==> src/rtl/pong_ball_ctrl.sv <==
// pong_ball_ctrl
// Ping-pong game engine. A single lit ball travels an 8-LED row; each
// player has to press their paddle button while the ball is on their end
// LED, at the latest in the same cycle as the next game-rate enable.
// The engine keeps both scores and stops once one of them reaches SCORE_MAX.
//
// Parameters:
//   SCORE_MAX  points needed to win (1..15)
// Ports:
//   clk        system clock, rising edge
//   reset      synchronous active-high game restart
//   ce         ball-step enable (one step per high cycle)
//   btn_l      left paddle button, active-high level
//   btn_r      right paddle button, active-high level
//   leds       LED row, bit 0 = left end, bit 7 = right end
//   score_l    left player score
//   score_r    right player score
//   game_over  high once either score reaches SCORE_MAX
//
// Optional build macro:
//   PONG_BTN_SYNC_EN  when defined, each button passes through a 2-flop
//                     synchronizer ahead of the edge detector.
module pong_ball_ctrl #(
  parameter int SCORE_MAX = 9
) (
  input  logic       clk,
  input  logic       reset,
  input  logic       ce,
  input  logic       btn_l,
  input  logic       btn_r,
  output logic [7:0] leds,
  output logic [3:0] score_l,
  output logic [3:0] score_r,
  output logic       game_over
);

  typedef enum logic [2:0] {
    S_SERVE_L = 3'd0,
    S_SERVE_R = 3'd1,
    S_MOVE_R  = 3'd2,
    S_MOVE_L  = 3'd3,
    S_POINT   = 3'd4,
    S_OVER    = 3'd5
  } state_t;

  localparam logic [3:0] SCORE_MAX_C = 4'(SCORE_MAX);

  logic   btn_l_s, btn_r_s;
  logic   btn_l_q, btn_r_q;
  logic   press_l_s, press_r_s;

  state_t     state_q, state_d;
  logic [2:0] pos_q, pos_d;
  logic [3:0] score_l_q, score_l_d;
  logic [3:0] score_r_q, score_r_d;
  logic       hit_q, hit_d;
  logic       server_r_q, server_r_d;  // 1: right player serves next
  logic [7:0] leds_q, leds_d;
  logic       game_over_q, game_over_d;

`ifdef PONG_BTN_SYNC_EN
  logic [1:0] sync_l_q, sync_r_q;

  // Two-stage synchronizers for the asynchronous button inputs
  always_ff @(posedge clk) begin
    if (reset) begin
      sync_l_q <= 2'b00;
      sync_r_q <= 2'b00;
    end else begin
      sync_l_q <= {sync_l_q[0], btn_l};
      sync_r_q <= {sync_r_q[0], btn_r};
    end
  end

  assign btn_l_s = sync_l_q[1];
  assign btn_r_s = sync_r_q[1];
`else
  assign btn_l_s = btn_l;
  assign btn_r_s = btn_r;
`endif

  // Previous-sample registers for rising-edge press detection
  always_ff @(posedge clk) begin
    if (reset) begin
      btn_l_q <= 1'b0;
      btn_r_q <= 1'b0;
    end else begin
      btn_l_q <= btn_l_s;
      btn_r_q <= btn_r_s;
    end
  end

  assign press_l_s = btn_l_s & ~btn_l_q;
  assign press_r_s = btn_r_s & ~btn_r_q;

  // Game state, ball position, scores and registered outputs
  always_ff @(posedge clk) begin
    if (reset) begin
      state_q     <= S_SERVE_L;
      pos_q       <= 3'd0;
      score_l_q   <= 4'd0;
      score_r_q   <= 4'd0;
      hit_q       <= 1'b0;
      server_r_q  <= 1'b0;
      leds_q      <= 8'h01;
      game_over_q <= 1'b0;
    end else begin
      state_q     <= state_d;
      pos_q       <= pos_d;
      score_l_q   <= score_l_d;
      score_r_q   <= score_r_d;
      hit_q       <= hit_d;
      server_r_q  <= server_r_d;
      leds_q      <= leds_d;
      game_over_q <= game_over_d;
    end
  end

  // Next-state logic: serving, ball travel, hit window and scoring
  always_comb begin
    state_d    = state_q;
    pos_d      = pos_q;
    score_l_d  = score_l_q;
    score_r_d  = score_r_q;
    hit_d      = hit_q;
    server_r_d = server_r_q;

    case (state_q)
      S_SERVE_L: begin
        pos_d = 3'd0;
        if (press_l_s) begin
          state_d = S_MOVE_R;
        end else begin
          state_d = S_SERVE_L;
        end
      end
      S_SERVE_R: begin
        pos_d = 3'd7;
        if (press_r_s) begin
          state_d = S_MOVE_L;
        end else begin
          state_d = S_SERVE_R;
        end
      end
      S_MOVE_R: begin
        if (pos_q != 3'd7) begin
          // Ball still travelling: early presses earn nothing.
          if (ce) begin
            pos_d = pos_q + 3'd1;
          end else begin
            pos_d = pos_q;
          end
        end else if (ce) begin
          // End of the receive window; a press in this very cycle still counts.
          hit_d = 1'b0;
          if (hit_q || press_r_s) begin
            state_d = S_MOVE_L;
            pos_d   = 3'd6;
          end else begin
            state_d    = S_POINT;
            score_l_d  = score_l_q + 4'd1;
            server_r_d = 1'b1;
          end
        end else if (press_r_s) begin
          hit_d = 1'b1;
        end else begin
          hit_d = hit_q;
        end
      end
      S_MOVE_L: begin
        if (pos_q != 3'd0) begin
          if (ce) begin
            pos_d = pos_q - 3'd1;
          end else begin
            pos_d = pos_q;
          end
        end else if (ce) begin
          hit_d = 1'b0;
          if (hit_q || press_l_s) begin
            state_d = S_MOVE_R;
            pos_d   = 3'd1;
          end else begin
            state_d    = S_POINT;
            score_r_d  = score_r_q + 4'd1;
            server_r_d = 1'b0;
          end
        end else if (press_l_s) begin
          hit_d = 1'b1;
        end else begin
          hit_d = hit_q;
        end
      end
      S_POINT: begin
        if (ce) begin
          if ((score_l_q == SCORE_MAX_C) || (score_r_q == SCORE_MAX_C)) begin
            state_d = S_OVER;
          end else if (server_r_q) begin
            state_d = S_SERVE_R;
            pos_d   = 3'd7;
          end else begin
            state_d = S_SERVE_L;
            pos_d   = 3'd0;
          end
        end else begin
          state_d = S_POINT;
        end
      end
      S_OVER: begin
        state_d = S_OVER;
      end
      default: begin
        state_d = S_SERVE_L;
        pos_d   = 3'd0;
        hit_d   = 1'b0;
      end
    endcase
  end

  // Output decode from the next state so outputs are registered with it
  always_comb begin
    leds_d      = 8'h01;
    game_over_d = 1'b0;
    case (state_d)
      S_SERVE_L, S_SERVE_R, S_MOVE_R, S_MOVE_L: leds_d = 8'd1 << pos_d;
      S_POINT: leds_d = 8'hFF;
      S_OVER: begin
        game_over_d = 1'b1;
        if (score_l_d == SCORE_MAX_C) begin
          leds_d = 8'h0F;
        end else begin
          leds_d = 8'hF0;
        end
      end
      default: leds_d = 8'h01;
    endcase
  end

  assign leds      = leds_q;
  assign score_l   = score_l_q;
  assign score_r   = score_r_q;
  assign game_over = game_over_q;

endmodule

==> config.mk <==
export PLATFORM = ihp-sg13g2
export DESIGN_NAME = pong_ball_ctrl
export DESIGN_NICKNAME = d
export VERILOG_FILES = /design/src/rtl/pong_ball_ctrl.sv
export SDC_FILE = /design/constraint.sdc
export NUM_CORES = 1
export LEC_CHECK = 0
export ABC_AREA = 1
export BUFFER_PORTS_ARGS = -buffer_cell sg13g2_buf_2
export CAP_MARGIN = 25
export CORE_ASPECT_RATIO = 0.7
export CORE_MARGIN = 30
export CORE_UTILIZATION = 34
export CTS_CLUSTER_SIZE = 5
export DETAILED_ROUTE_END_ITERATION = 12
export PLACE_DENSITY_LB_ADDON = 0.08
export SETUP_SLACK_MARGIN = 0.3
export SYNTH_ARGS = -nofsm -noshare
export SYNTH_HDL_FRONTEND = slang
export SYNTH_SLANG_ARGS = --single-unit
export TNS_END_PERCENT = 1
==> constraint.sdc <==
create_clock -name clk -period 2.3 [get_ports clk]
set_input_delay 0.46 -clock clk [delete_from_list [all_inputs] [get_ports clk]]
set_output_delay 0.46 -clock clk [all_outputs]
set_load 0.02 [all_outputs]
-- Word-level counts from Yosys, hierarchy flattened
Index checks and enable logic that the tools add are counted.
- bits in registers: 27
- input bits: 5
- output and inout bits: 17
- add/subtract/negate cells: 4
- eq/ne operators: 22
- shift operators: 1
- mux-type cells: 45
- bitwise operators: 7
- reductions and logical operators: 12
- operator list (kind ; number):
    3-bit 2-to-1 mux ; 19
    8-bit one-hot mux with 3 select lines ; 1
    3-bit one-hot mux with 6 select lines ; 1
    4-bit 2-to-1 mux ; 4
    3-bit one-hot mux with 5 select lines ; 1
    1-bit 2-to-1 mux ; 14
    3-bit by 2-bit == test with 1-bit output (second input constant) ; 4
    3-bit == test (second input constant) ; 4
    4-bit == test (second input constant) ; 3
    2-bit != test (second input constant) ; 6
    3-bit != test (second input constant) ; 3
    4-bit by 1-bit adder with 4-bit output (second input constant) ; 2
    8-bit 2-to-1 mux ; 1
    4-bit OR reduction ; 2
    1-bit by 3-bit left shift with 8-bit output (first input constant) ; 1
    7-bit AND reduction ; 1
    3-bit by 1-bit == test with 1-bit output (second input constant) ; 2
    3-bit logical NOT ; 2
    1-bit inverter ; 5
    5-bit AND reduction ; 1
    2-bit 2-to-1 mux ; 2
    4-bit AND reduction ; 1
    3-bit by 1-bit adder with 3-bit output (second input constant) ; 1
    1-bit logical OR ; 3
    6 further kinds ; 7

-- Longest topological paths before layout
Gate-level depths: netlist (run 1).
- word-level depth: 10
- gate-level depth with buffers: 13
- depth with buffers taken out: 13

-- Worst setup path before layout (run 1)
OpenSTA, ideal clock, no wires.
- path type: input -> register
- from: input ce
- to: register leds_q[1], in the netlist leds[1]
- library setup time: 126 ps
- arrival time: 1259 ps
- required time: 2174 ps
- setup slack: 914 ps
- stages: 9
- cells stage by stage: nand2_2 nor2_1 nand3_1 xnor2_1 nor2_2 nand3_1 nand2_1 nand2_2 a21oi_1
- word-level cells in the longest chain between the ends: 6
- ends and longest elaborated chain (element ; RTL line ; source):
    start, declared ; 28 ; input logic ce,
    3-bit 2-to-1 mux (tied with other cells) ; 177 ; end else if (ce) begin
    3-bit 2-to-1 mux (tied with other cells) ; 171 ; if (pos_q != 3'd0) begin
    3-bit one-hot mux with 6 select lines or 4-bit 2-to-1 mux (tied branches) ; 128 ; case (state_q)
    3-bit by 1-bit == test with 1-bit output (tied with other cells) ; 223 ; case (state_d)
    4-bit OR reduction or 8-bit 2-to-1 mux (tied branches) ; 223, 228 ;
    8-bit one-hot mux with 3 select lines (*) ; 223 ;
    end signal, assigned ; 114 ; leds_q <= leds_d;
    end, declared ; 58 ; logic [7:0] leds_q, leds_d;
Every way passes the cells marked *; elsewhere a longest branch is shown, timed or not.
A chain may end at the register's enable or synchronous reset.

-- Final worst setup path (run 1)
Ends and elaborated chain as after synthesis.

==> out/qor.csv, run 1 <==
metric;value;unit
vias;1354;
# Taps;0;
Top delay family on crit path;simple AND/OR/NAND/NOR gates;
fmax;669;MHz
post_cts resized;0;
Final Critical Period;1.49;ns
proportion of power drawn by combinational gates;0.050;
Max Cap Viol;0;
CTS Buf Count;5;
Synth area leaders;dfrbpq_1, nand2_1, nor2_1;
setup TNS;0;ns
clk sinks;27;
Port Buffers;21;
later-pin clock latency in the skew report;0.19;ns
Worst Tran Pin Value;0.205;ns
synth warn;1;
clock buffer depth;2;
Overall Power;0.866;mW
register area share after synthesis;0.475;
RePlAce Congestion;0.485;
commonest non-fill, non-tap cell in the layout;nand2_1;
fill count;522;
post-synthesis cell type count;22;
area grow syn2layout;16.7;%
status;finished clean;
worst hold path endpoint;hit_q;
global route overflow;0;
DRT iter0 DRCs;41;
n_diodes;0;
DR pass1 iterations;4;
Lkg Pwr;283;nW
pwr dens;267;nW/um2
Syn Inst Count;208;
share of layout cells above drive strength 1;0.137;
Clock Pin Slew Worst Setup and Hold Paths;0.05;ns
Peak VDD IR;2.01;mV
Setup CP Type;in -> reg;
Core Region;7720;um2
Sw Pwr;0.133;mW
Setup-failing EPs final;0;
crit path max fanout;5;
Die Height;136;um
wire per inst;19.6;um
Post-CTS Setup Inserts;0;
Synth Register Bits;27;
Cell Area, Synth;2780;um2
Final Hold Viols;0;
Critical-path top delay cell;nand3_1;
Crit. End Element;register;
slowest stage delay, CP;0.20;ns
hold depth;2;
Startpoint Class;primary input;
initial antenna violation count;0;
Fin Clk Skew;0.00578;ns
max-fanout violation count;0;
Worst R2R End;leds[1];
ANT nets after route;0;
Clk pwr share;0.210;
HPWL Detailed;4240;um
P_int;0.733;mW
WL final;5130;um
CP bufs+invs;1;
Max transition margin;0.918;
Hold Startpoint;hit_q;
max-slew violation count;0;
vias per inst;5.17;
syn avg cell area;13.4;um2
die width;168;um
Hold Path Class;reg -> reg;
Reg2Reg Depth;9;
Final period util;0.650;
# IOs;22;
Initial Utilization;0.360;
largest net degree at the start of global routing;9;
crit-path cells;buf_2, nand2_2, nor2_1, nand3_1, xnor2_1, nor2_2, nand3_1, nand2_1, nand2_2, a21oi_1;
Reg power frac;0.740;
CTS Hold Bufs;0;
vias in the first global route;1475;
Worst Path Arrival;1.56;ns
first-pass GRT wire length;8410;um
RSZ-0062 raised after global routing;no;
r2r setup slk;0.86;ns
reg2reg start;pos_q[1];
clock root buffer;buf_4;
die area;22800;um2
Final Util;0.421;
largest area contributor in the netlist;dfrbpq_1;
row count;19;
switching part of the total;0.154;
most frequent cells in the layout;nand2_1, nor2_1, inv_1;
GR Util All Layers;0.0326;
CTS tree;built;
DRC;0;
area share of the largest cell type after synthesis;0.475;
Layout Nets;268;
total number of H-tree levels;2;
required time of the critical path;2.37;ns
-- tightest hold or removal path, stage by stage (launching register included) --
cell,delay [ns]
dfrbpq_1,0.20
a21oi_1,0.05
nor3_1,0.04
-- state kept, by name, indices dropped and copies added, names as in the netlist --
| signal | flops |
|---|---|
| game_over | 1 |
| score_l | 4 |
| hit_q | 1 |
| btn_l_q | 1 |
| leds | 8 |
| btn_r_q | 1 |
| score_r | 4 |
| pos_q | 3 |
| server_r_q | 1 |
| state_q | 3 |
-- cells by family after synthesis --
group,share of synthesized area
AOI/OAI and AO/OA,0.0932
xor gates and xnor gates,0.0156
buffers and inverters,0.0685
DFF,0.475
other,0.00261
and+or+nand+nor,0.345
-- cells in the mapped netlist (all sizes together) --
| library cell | number |
|---|---|
| a21oi | 21 |
| nand3 | 10 |
| buf | 3 |
| nor2b | 4 |
| nor3 | 15 |
| and2 | 1 |
| xnor2 | 3 |
| nand4 | 3 |
| nand3b | 1 |
| nor2 | 37 |
| dfrbpq | 27 |
| o21ai | 4 |
| nand2 | 41 |
| tiehi | 1 |
| a22oi | 3 |
| inv | 30 |
| nand2b | 4 |
-- per-stage QoR --
stage / instance area (um2) / hold slack, ns / std cells / setup slack (ns)
2_1_floorplan: 2970 / 0.280 / 234 / 0.914
3_3_place_gp: 3170 / 0.313 / 256 / 0.612
4_1_cts: 3250 / 0.324 / 262 / 0.802
5_1_grt: 3250 / 0.351 / 262 / 0.652
6_report: 3250 / 0.319 / 262 / 0.806
3_5_place_dp: 3170 / 0.306 / 256 / 0.601
-- layer usage --
| metal | routed length, um | track usage | part of all wire |
|---|---|---|---|
| Metal4 | 63 | 0 | 0.012 |
| Metal3 | 2570 | 0.0605 | 0.50 |
| Metal5 | 0 | 0 | 0 |
| Metal2 | 2500 | 0.0712 | 0.49 |
-- power by group through the flow --
stage	Clock (mW)	Sequential (mW)	Combinational, mW
after CTS	0.196	0.641	0.0428
after global routing	0.211	0.640	0.0504
final	0.182	0.641	0.0430
after global placement	0	0.651	0.0426
after floorplan	0	0.650	0.0299
after detailed placement	0	0.651	0.0426
-- worst max path at each step --
| stage | startpoint | to | slack, ns | cells past startpoint |
|---|---|---|---|---|
| floorplan | ce | leds[1] | 0.91 | 9 |
| global placement | ce | leds[1] | 0.61 | 10 |
| detailed placement | ce | leds[1] | 0.60 | 10 |
| CTS | ce | leds[1] | 0.80 | 10 |
| global route | ce | leds[1] | 0.65 | 10 |
| finish | ce | leds[1] | 0.81 | 10 |
-- area by class of cell --
type	count	area [um2]	share of cell area
tie	27	196	0.0603
multi-input combinational	147	1260	0.389
clock inverter	1	5.44	0.00168
clock buffer	5	72.6	0.0223
inverter	30	169	0.0520
sequential	27	1320	0.407
timing repair buffer	25	220	0.0676
No activity file was read; power rests on OpenSTA's default activity.
==> run 2, diff against run 1 <==
==> constraint.sdc (replaced) <==
create_clock -name clk -period 1.3 [get_ports clk]
set_input_delay 0.26 -clock clk [delete_from_list [all_inputs] [get_ports clk]]
set_output_delay 0.26 -clock clk [all_outputs]
set_load 0.02 [all_outputs]
==> run 2 against run 1 <==
Against the previous run: the flow now finishes with violations (negative setup slack); clock skew about the same; cell count up 24%; sequential power increased by 76%; sequential cell count stayed put; critical path type is now reg -> reg; highest routed layer is now Metal5.
==> out/qor.csv, run 2 (synthesized netlist as in run 1, its figures left out) <==
metric;value;unit;change
status;finished with violations;;
violated checks;negative setup slack;;
area grow syn2layout;37.6;%;
Fin Clk Skew;0.00544;ns;-0.000343 ns
Crit. End Element;register;;
Sw Pwr;0.254;mW;+90%
setup TNS;-0.0248;ns;-0.0248 ns
die width;168;um;unchanged
ANT nets after route;0;;unchanged
DRT iter0 DRCs;45;;+9.8%
Setup-failing EPs final;3;;+3
Max Cap Viol;0;;unchanged
Placed Area;3540;um2;+12%
DR pass1 iterations;4;;unchanged
RePlAce Congestion;0.490;;+1.1%
crit path max fanout;5;;unchanged
WL final;5790;um;+13%
largest net degree at the start of global routing;9;;unchanged
Initial Utilization;0.360;;unchanged
hold depth;3;;+1
Final period util;1.01;;
clock root buffer;buf_4;;
die area;22800;um2;unchanged
clock buffer depth;2;;unchanged
Startpoint Class;register;;
Lkg Pwr;254;nW;-10%
Metal3 wire length;2630;um;+2.1%
Max transition margin;0.911;;-0.00752
vias;1510;;+12%
GR Util All Layers;0.0369;;+0.00421
total number of H-tree levels;2;;unchanged
Clk pwr share;0.219;;+0.009
fill count;489;;-6.3%
Peak VDD IR;4.39;mV;+120%
max FFs per register;8;;unchanged
initial antenna violation count;0;;unchanged
Final Hold Viols;0;;unchanged
proportion of power drawn by combinational gates;0.064;;+0.014
worst setup margin;-0.00954;ns;-0.816 ns
wire per inst;17.9;um;-8.8%
clk sinks;27;;unchanged
commonest non-fill, non-tap cell in the layout;buf_1;;
max-fanout violation count;0;;unchanged
Hold Path Class;in -> reg;;
Reg power frac;0.717;;-0.023
Setup CP Type;reg -> reg;;
fmax;764;MHz;
Clock Pin Slew Worst Setup and Hold Paths;0.05;ns;about the same
HPWL Detailed;4630;um;+9.2%
pwr dens;413;nW/um2;+55%
Final Cell Area;3830;um2;+18%
Worst Path Arrival;1.38;ns;-0.18 ns
switching part of the total;0.161;;+0.00661
vias in the first global route;1702;;+15%
n_diodes;0;;unchanged
row count;19;;unchanged
DRC;0;;unchanged
required time of the critical path;1.38;ns;-0.99 ns
DR WL Metal4;28;um;-56%
# IOs;22;;unchanged
max-slew violation count;0;;unchanged
Reg2Reg Depth;11;;+2
Port Buffers;21;;unchanged
Core Region;7720;um2;unchanged
P_int;1.33;mW;+81%
Layout Nets;328;;+22%
first-pass GRT wire length;9670;um;+15%
later-pin clock latency in the skew report;0.20;ns;about the same
CTS Hold Bufs;0;;unchanged
most frequent cells in the layout;buf_1, nand2_1, inv_1;;
Final Critical Period;1.31;ns;
RSZ-0062 raised after global routing;yes;;
share of layout cells above drive strength 1;0.222;;+0.0848
CTS Buf Count;5;;unchanged
global route overflow;0;;unchanged
Worst Tran Pin Value;0.224;ns;+0.0188 ns
vias per inst;4.66;;-9.8%
Die Height;136;um;unchanged
Metal2 WL;3120;um;+25%
# Taps;0;;unchanged
CTS tree;built;;
[run 2: stage by stage]
step | worst slack [ns] | power, mW | hold WS, ns | util | std cells
after floorplan | 0.118 | 1.21 | 0.280 | - | 234
after global placement | -0.0589 | 1.24 | 0.309 | 0.458 | 304
after detailed placement | -0.0568 | 1.24 | 0.311 | 0.458 | 304
after CTS | 0.0200 | 1.59 | 0.214 | 0.482 | 320
after global routing | -0.119 | 1.64 | 0.220 | 0.496 | 324
final | -0.00954 | 1.58 | 0.218 | 0.496 | 324
[run 2: power groups by stage]
| stage | registers [mW] | clock network [mW] | logic [mW] |
|---|---|---|---|
| 2_1_floorplan | 1.15 | 0 | 0.0536 |
| 3_3_place_gp | 1.15 | 0 | 0.0907 |
| 3_5_place_dp | 1.15 | 0 | 0.0903 |
| 4_1_cts | 1.13 | 0.363 | 0.0934 |
| 5_1_grt | 1.13 | 0.388 | 0.117 |
| 6_report | 1.13 | 0.346 | 0.101 |
[run 2: what timing repair did]
action	CTS	global route
gates cloned	0	0
pin swaps	8	12
setup buffers	8	4
resized for setup	8	21
endpoints found under the setup margin	24	25
[run 2: area by class of cell]
type / count / area, um2 / share of cell area
Clock inverter: 1 / 5.44 / 0.00142
Sequential cell: 27 / 1330 / 0.348
Multi-Input combinational cell: 147 / 1360 / 0.356
Inverter: 30 / 169 / 0.0441
Timing Repair Buffer: 85 / 677 / 0.177
Tie cell: 27 / 196 / 0.0512
Clock buffer: 7 / 87.1 / 0.0227
[run 2: path summary, 6_finish.rpt]
check | slack, ns | start | to
worst max-delay path | -0.01 | state_q[1] | leds[2]
worst min-delay path | 0.22 | btn_l | btn_l_q
worst max register to register | -0.01 | state_q[1] | leds[2]
worst min register to register | 0.32 | hit_q | hit_q
[run 2: routing by layer]
metal   GRT usage  share of wire
Metal2     0.0875           0.54
Metal3     0.0629           0.45
Metal4          0         0.0048
Metal5          0         0.0019
[run 2: critical path, cell delays in order, from the launching register on]
cell and delay, ns:
dfrbpq_2 0.21, inv_4 0.03, nor3_2 0.17, buf_2 0.13
nand2_2 0.05, nor3_2 0.12, nand3_1 0.13, nand2_2 0.05
nand3_1 0.07, nand2_1 0.06, nand2_2 0.10, a21oi_2 0.07
==> run 3, diff against run 2 <==
--- a/config.mk
+++ b/config.mk
@@ -6,11 +6,12 @@
 export NUM_CORES = 1
 export LEC_CHECK = 0
 export ABC_AREA = 1
-export BUFFER_PORTS_ARGS = -buffer_cell sg13g2_buf_2
+export BUFFER_PORTS_ARGS = -buffer_cell sg13g2_buf_4
 export CAP_MARGIN = 25
 export CORE_ASPECT_RATIO = 0.7
 export CORE_MARGIN = 30
 export CORE_UTILIZATION = 34
+export CTS_BUF_LIST = sg13g2_buf_16
 export CTS_CLUSTER_SIZE = 5
 export DETAILED_ROUTE_END_ITERATION = 12
 export PLACE_DENSITY_LB_ADDON = 0.08
==> run 3 against run 2 <==
Against the previous run: the run now ends clean; highest routed layer is now Metal4; design area is 8.9% higher; cell count is 1.9% higher; critical path depth is 2 higher; sequential power hardly changed; fmax is 5.7% higher; hold slack better by 0.065 ns; combinational power hardly changed; critical path type unchanged; die area stayed put; largest cell class unchanged; utilization is 4.4 points higher.
==> out/qor.csv, run 3 (synthesized netlist as in run 1, its figures left out) <==
metric;value;unit;change
Layout Nets;334;;+1.8%
Worst Path Arrival;1.25;ns;-0.13 ns
Fin Clk Skew;0.00149;ns;-0.00395 ns
commonest non-fill, non-tap cell in the layout;buf_1;;
pwr dens;492;nW/um2;+19%
wire per inst;18.0;um;+0.85%
reg2reg start;state_q[1];;
Peak VDD IR;6.95;mV;+58%
setup TNS;0;ns;+0.0248 ns
first-pass GRT wire length;9680;um;+0.16%
Final Hold Viols;0;;unchanged
status;finished clean;;
Final Critical Period;1.24;ns;-0.0701 ns
DR pass1 iterations;4;;unchanged
die area;22800;um2;unchanged
Hold Startpoint;btn_l;;
GR Util All Layers;0.0373;;+0.000477
DRT iter0 DRCs;65;;+44%
HPWL Detailed;4670;um;+0.80%
Overall Power;2.05;mW;+30%
ANT nets after route;0;;unchanged
DRC;0;;unchanged
Max transition margin;0.933;;+0.0221
Clock Pin Slew Worst Setup and Hold Paths;0.02;ns;-0.03 ns
Max Cap Viol;0;;unchanged
vias per inst;4.81;;+3.3%
row count;19;;unchanged
# Taps;0;;unchanged
later-pin clock latency in the skew report;0.14;ns;-0.06 ns
vias;1588;;+5.2%
# IOs;22;;unchanged
Fin Hold WS;0.283;ns;+0.0653 ns
Critical Path Start;state_q[1];;
switching part of the total;0.149;;-0.0112
RSZ-0062 raised after global routing;yes;;
CTS tree;built;;
area grow syn2layout;49.8;%;
CTS Hold Bufs;0;;unchanged
Sw Pwr;0.306;mW;+21%
Startpoint Class;register;;
Port Buffers;21;;unchanged
clk sinks;27;;unchanged
crit path max fanout;5;;unchanged
required time of the critical path;1.31;ns;-0.07 ns
Core Region;7720;um2;unchanged
max-fanout violation count;0;;unchanged
clock buffer depth;2;;unchanged
worst slack at placement;-0.0748;ns;-0.0180 ns
die width;168;um;unchanged
Die Height;136;um;unchanged
n_diodes;0;;unchanged
share of layout cells above drive strength 1;0.248;;+0.0263
WL final;5940;um;+2.7%
Lkg Pwr;241;nW;-5.3%
Final Cell Area;4170;um2;+8.9%
Final Util;0.540;;+0.0439
proportion of power drawn by combinational gates;0.051;;-0.013
Setup CP Type;reg -> reg;;
Crit. End Element;register;;
final cell count without fillers;330;;+1.9%
max FFs per register;8;;unchanged
RePlAce Congestion;0.487;;-0.67%
Setup-failing EPs final;0;;-3
Placed Cells;305;;+0.33%
Worst Tran Pin Value;0.168;ns;-0.0555 ns
Final period util;0.953;;-0.0539
Placed Area;3650;um2;+3.1%
most frequent cells in the layout;buf_1, inv_1, tiehi;;
largest net degree at the start of global routing;9;;unchanged
P_int;1.74;mW;+31%
worst setup margin;0.0606;ns;+0.0701 ns
global route overflow;0;;unchanged
max-slew violation count;0;;unchanged
fmax;807;MHz;+5.7%
initial antenna violation count;0;;unchanged
Reg power frac;0.558;;-0.159
Initial Utilization;0.360;;unchanged
CTS Buf Count;5;;unchanged
Hold Path Class;in -> reg;;
total number of H-tree levels;2;;unchanged
vias in the first global route;1686;;-0.94%
Clk pwr share;0.392;;+0.173
clock root buffer;buf_16;;
[run 3: cell types whose count changed in the layout (fill, tap and decap cells not counted), moves of 2 or more]
cell / delta
buf_1: +5
nand2_2: +7
buf_16: +5
buf_2: -22
nand2_1: -7
inv_2: +2
buf_4: +16
[run 3: per-layer routing]
layer	wire, um	track usage	vias to the layer above
Metal5	0	0	-
Metal4	27	0	0
Metal3	2820	0.0652	8
Metal2	3100	0.0867	683
Metal1	-	-	897
[run 3: worst max-delay path, cell delays in order, from the launching register on]
cell	delay, ns
dfrbpq_2	0.20
buf_1	0.09
nor2b_2	0.04
nand2_2	0.03
inv_1	0.05
nand2_2	0.04
nor2_2	0.04
nor2_2	0.10
nand2b_1	0.11
nor2_1	0.08
nand2b_1	0.11
nor2_2	0.10
nand2_1	0.06
a21oi_1	0.08
[run 3: repair_timing]
action,4_1_cts,5_1_grt
gates resized for setup,27,15
setup endpoints to repair,25,25
setup buffers,16,1
pin swaps,13,6
[run 3: final timing paths]
check	to	slack (ns)	cells after the start
setup / recovery	leds[6]	0.06	13
setup reg to reg	leds[6]	0.06	13
hold reg to reg	hit_q	0.32	2
hold / removal	btn_l_q	0.28	3
[run 3: power groups by stage]
stage / Sequential (mW) / Combinational, mW / Clock [mW]
after floorplan: 1.15 / 0.0536 / 0
after global placement: 1.15 / 0.0923 / 0
after detailed placement: 1.15 / 0.0934 / 0
after CTS: 1.14 / 0.0993 / 0.823
after global routing: 1.14 / 0.119 / 0.855
final: 1.14 / 0.104 / 0.803
[run 3: area by class of cell]
| class | count | area, um2 |
|---|---|---|
| tie cells | 27 | 196 |
| repair buffers | 91 | 833 |
| inverters | 30 | 172 |
| fillers | 473 | 3550 |
| flip-flops and latches | 27 | 1330 |
| clock inverters | 3 | 16.3 |
| clock buffers | 5 | 227 |
| multi-input cells | 147 | 1390 |
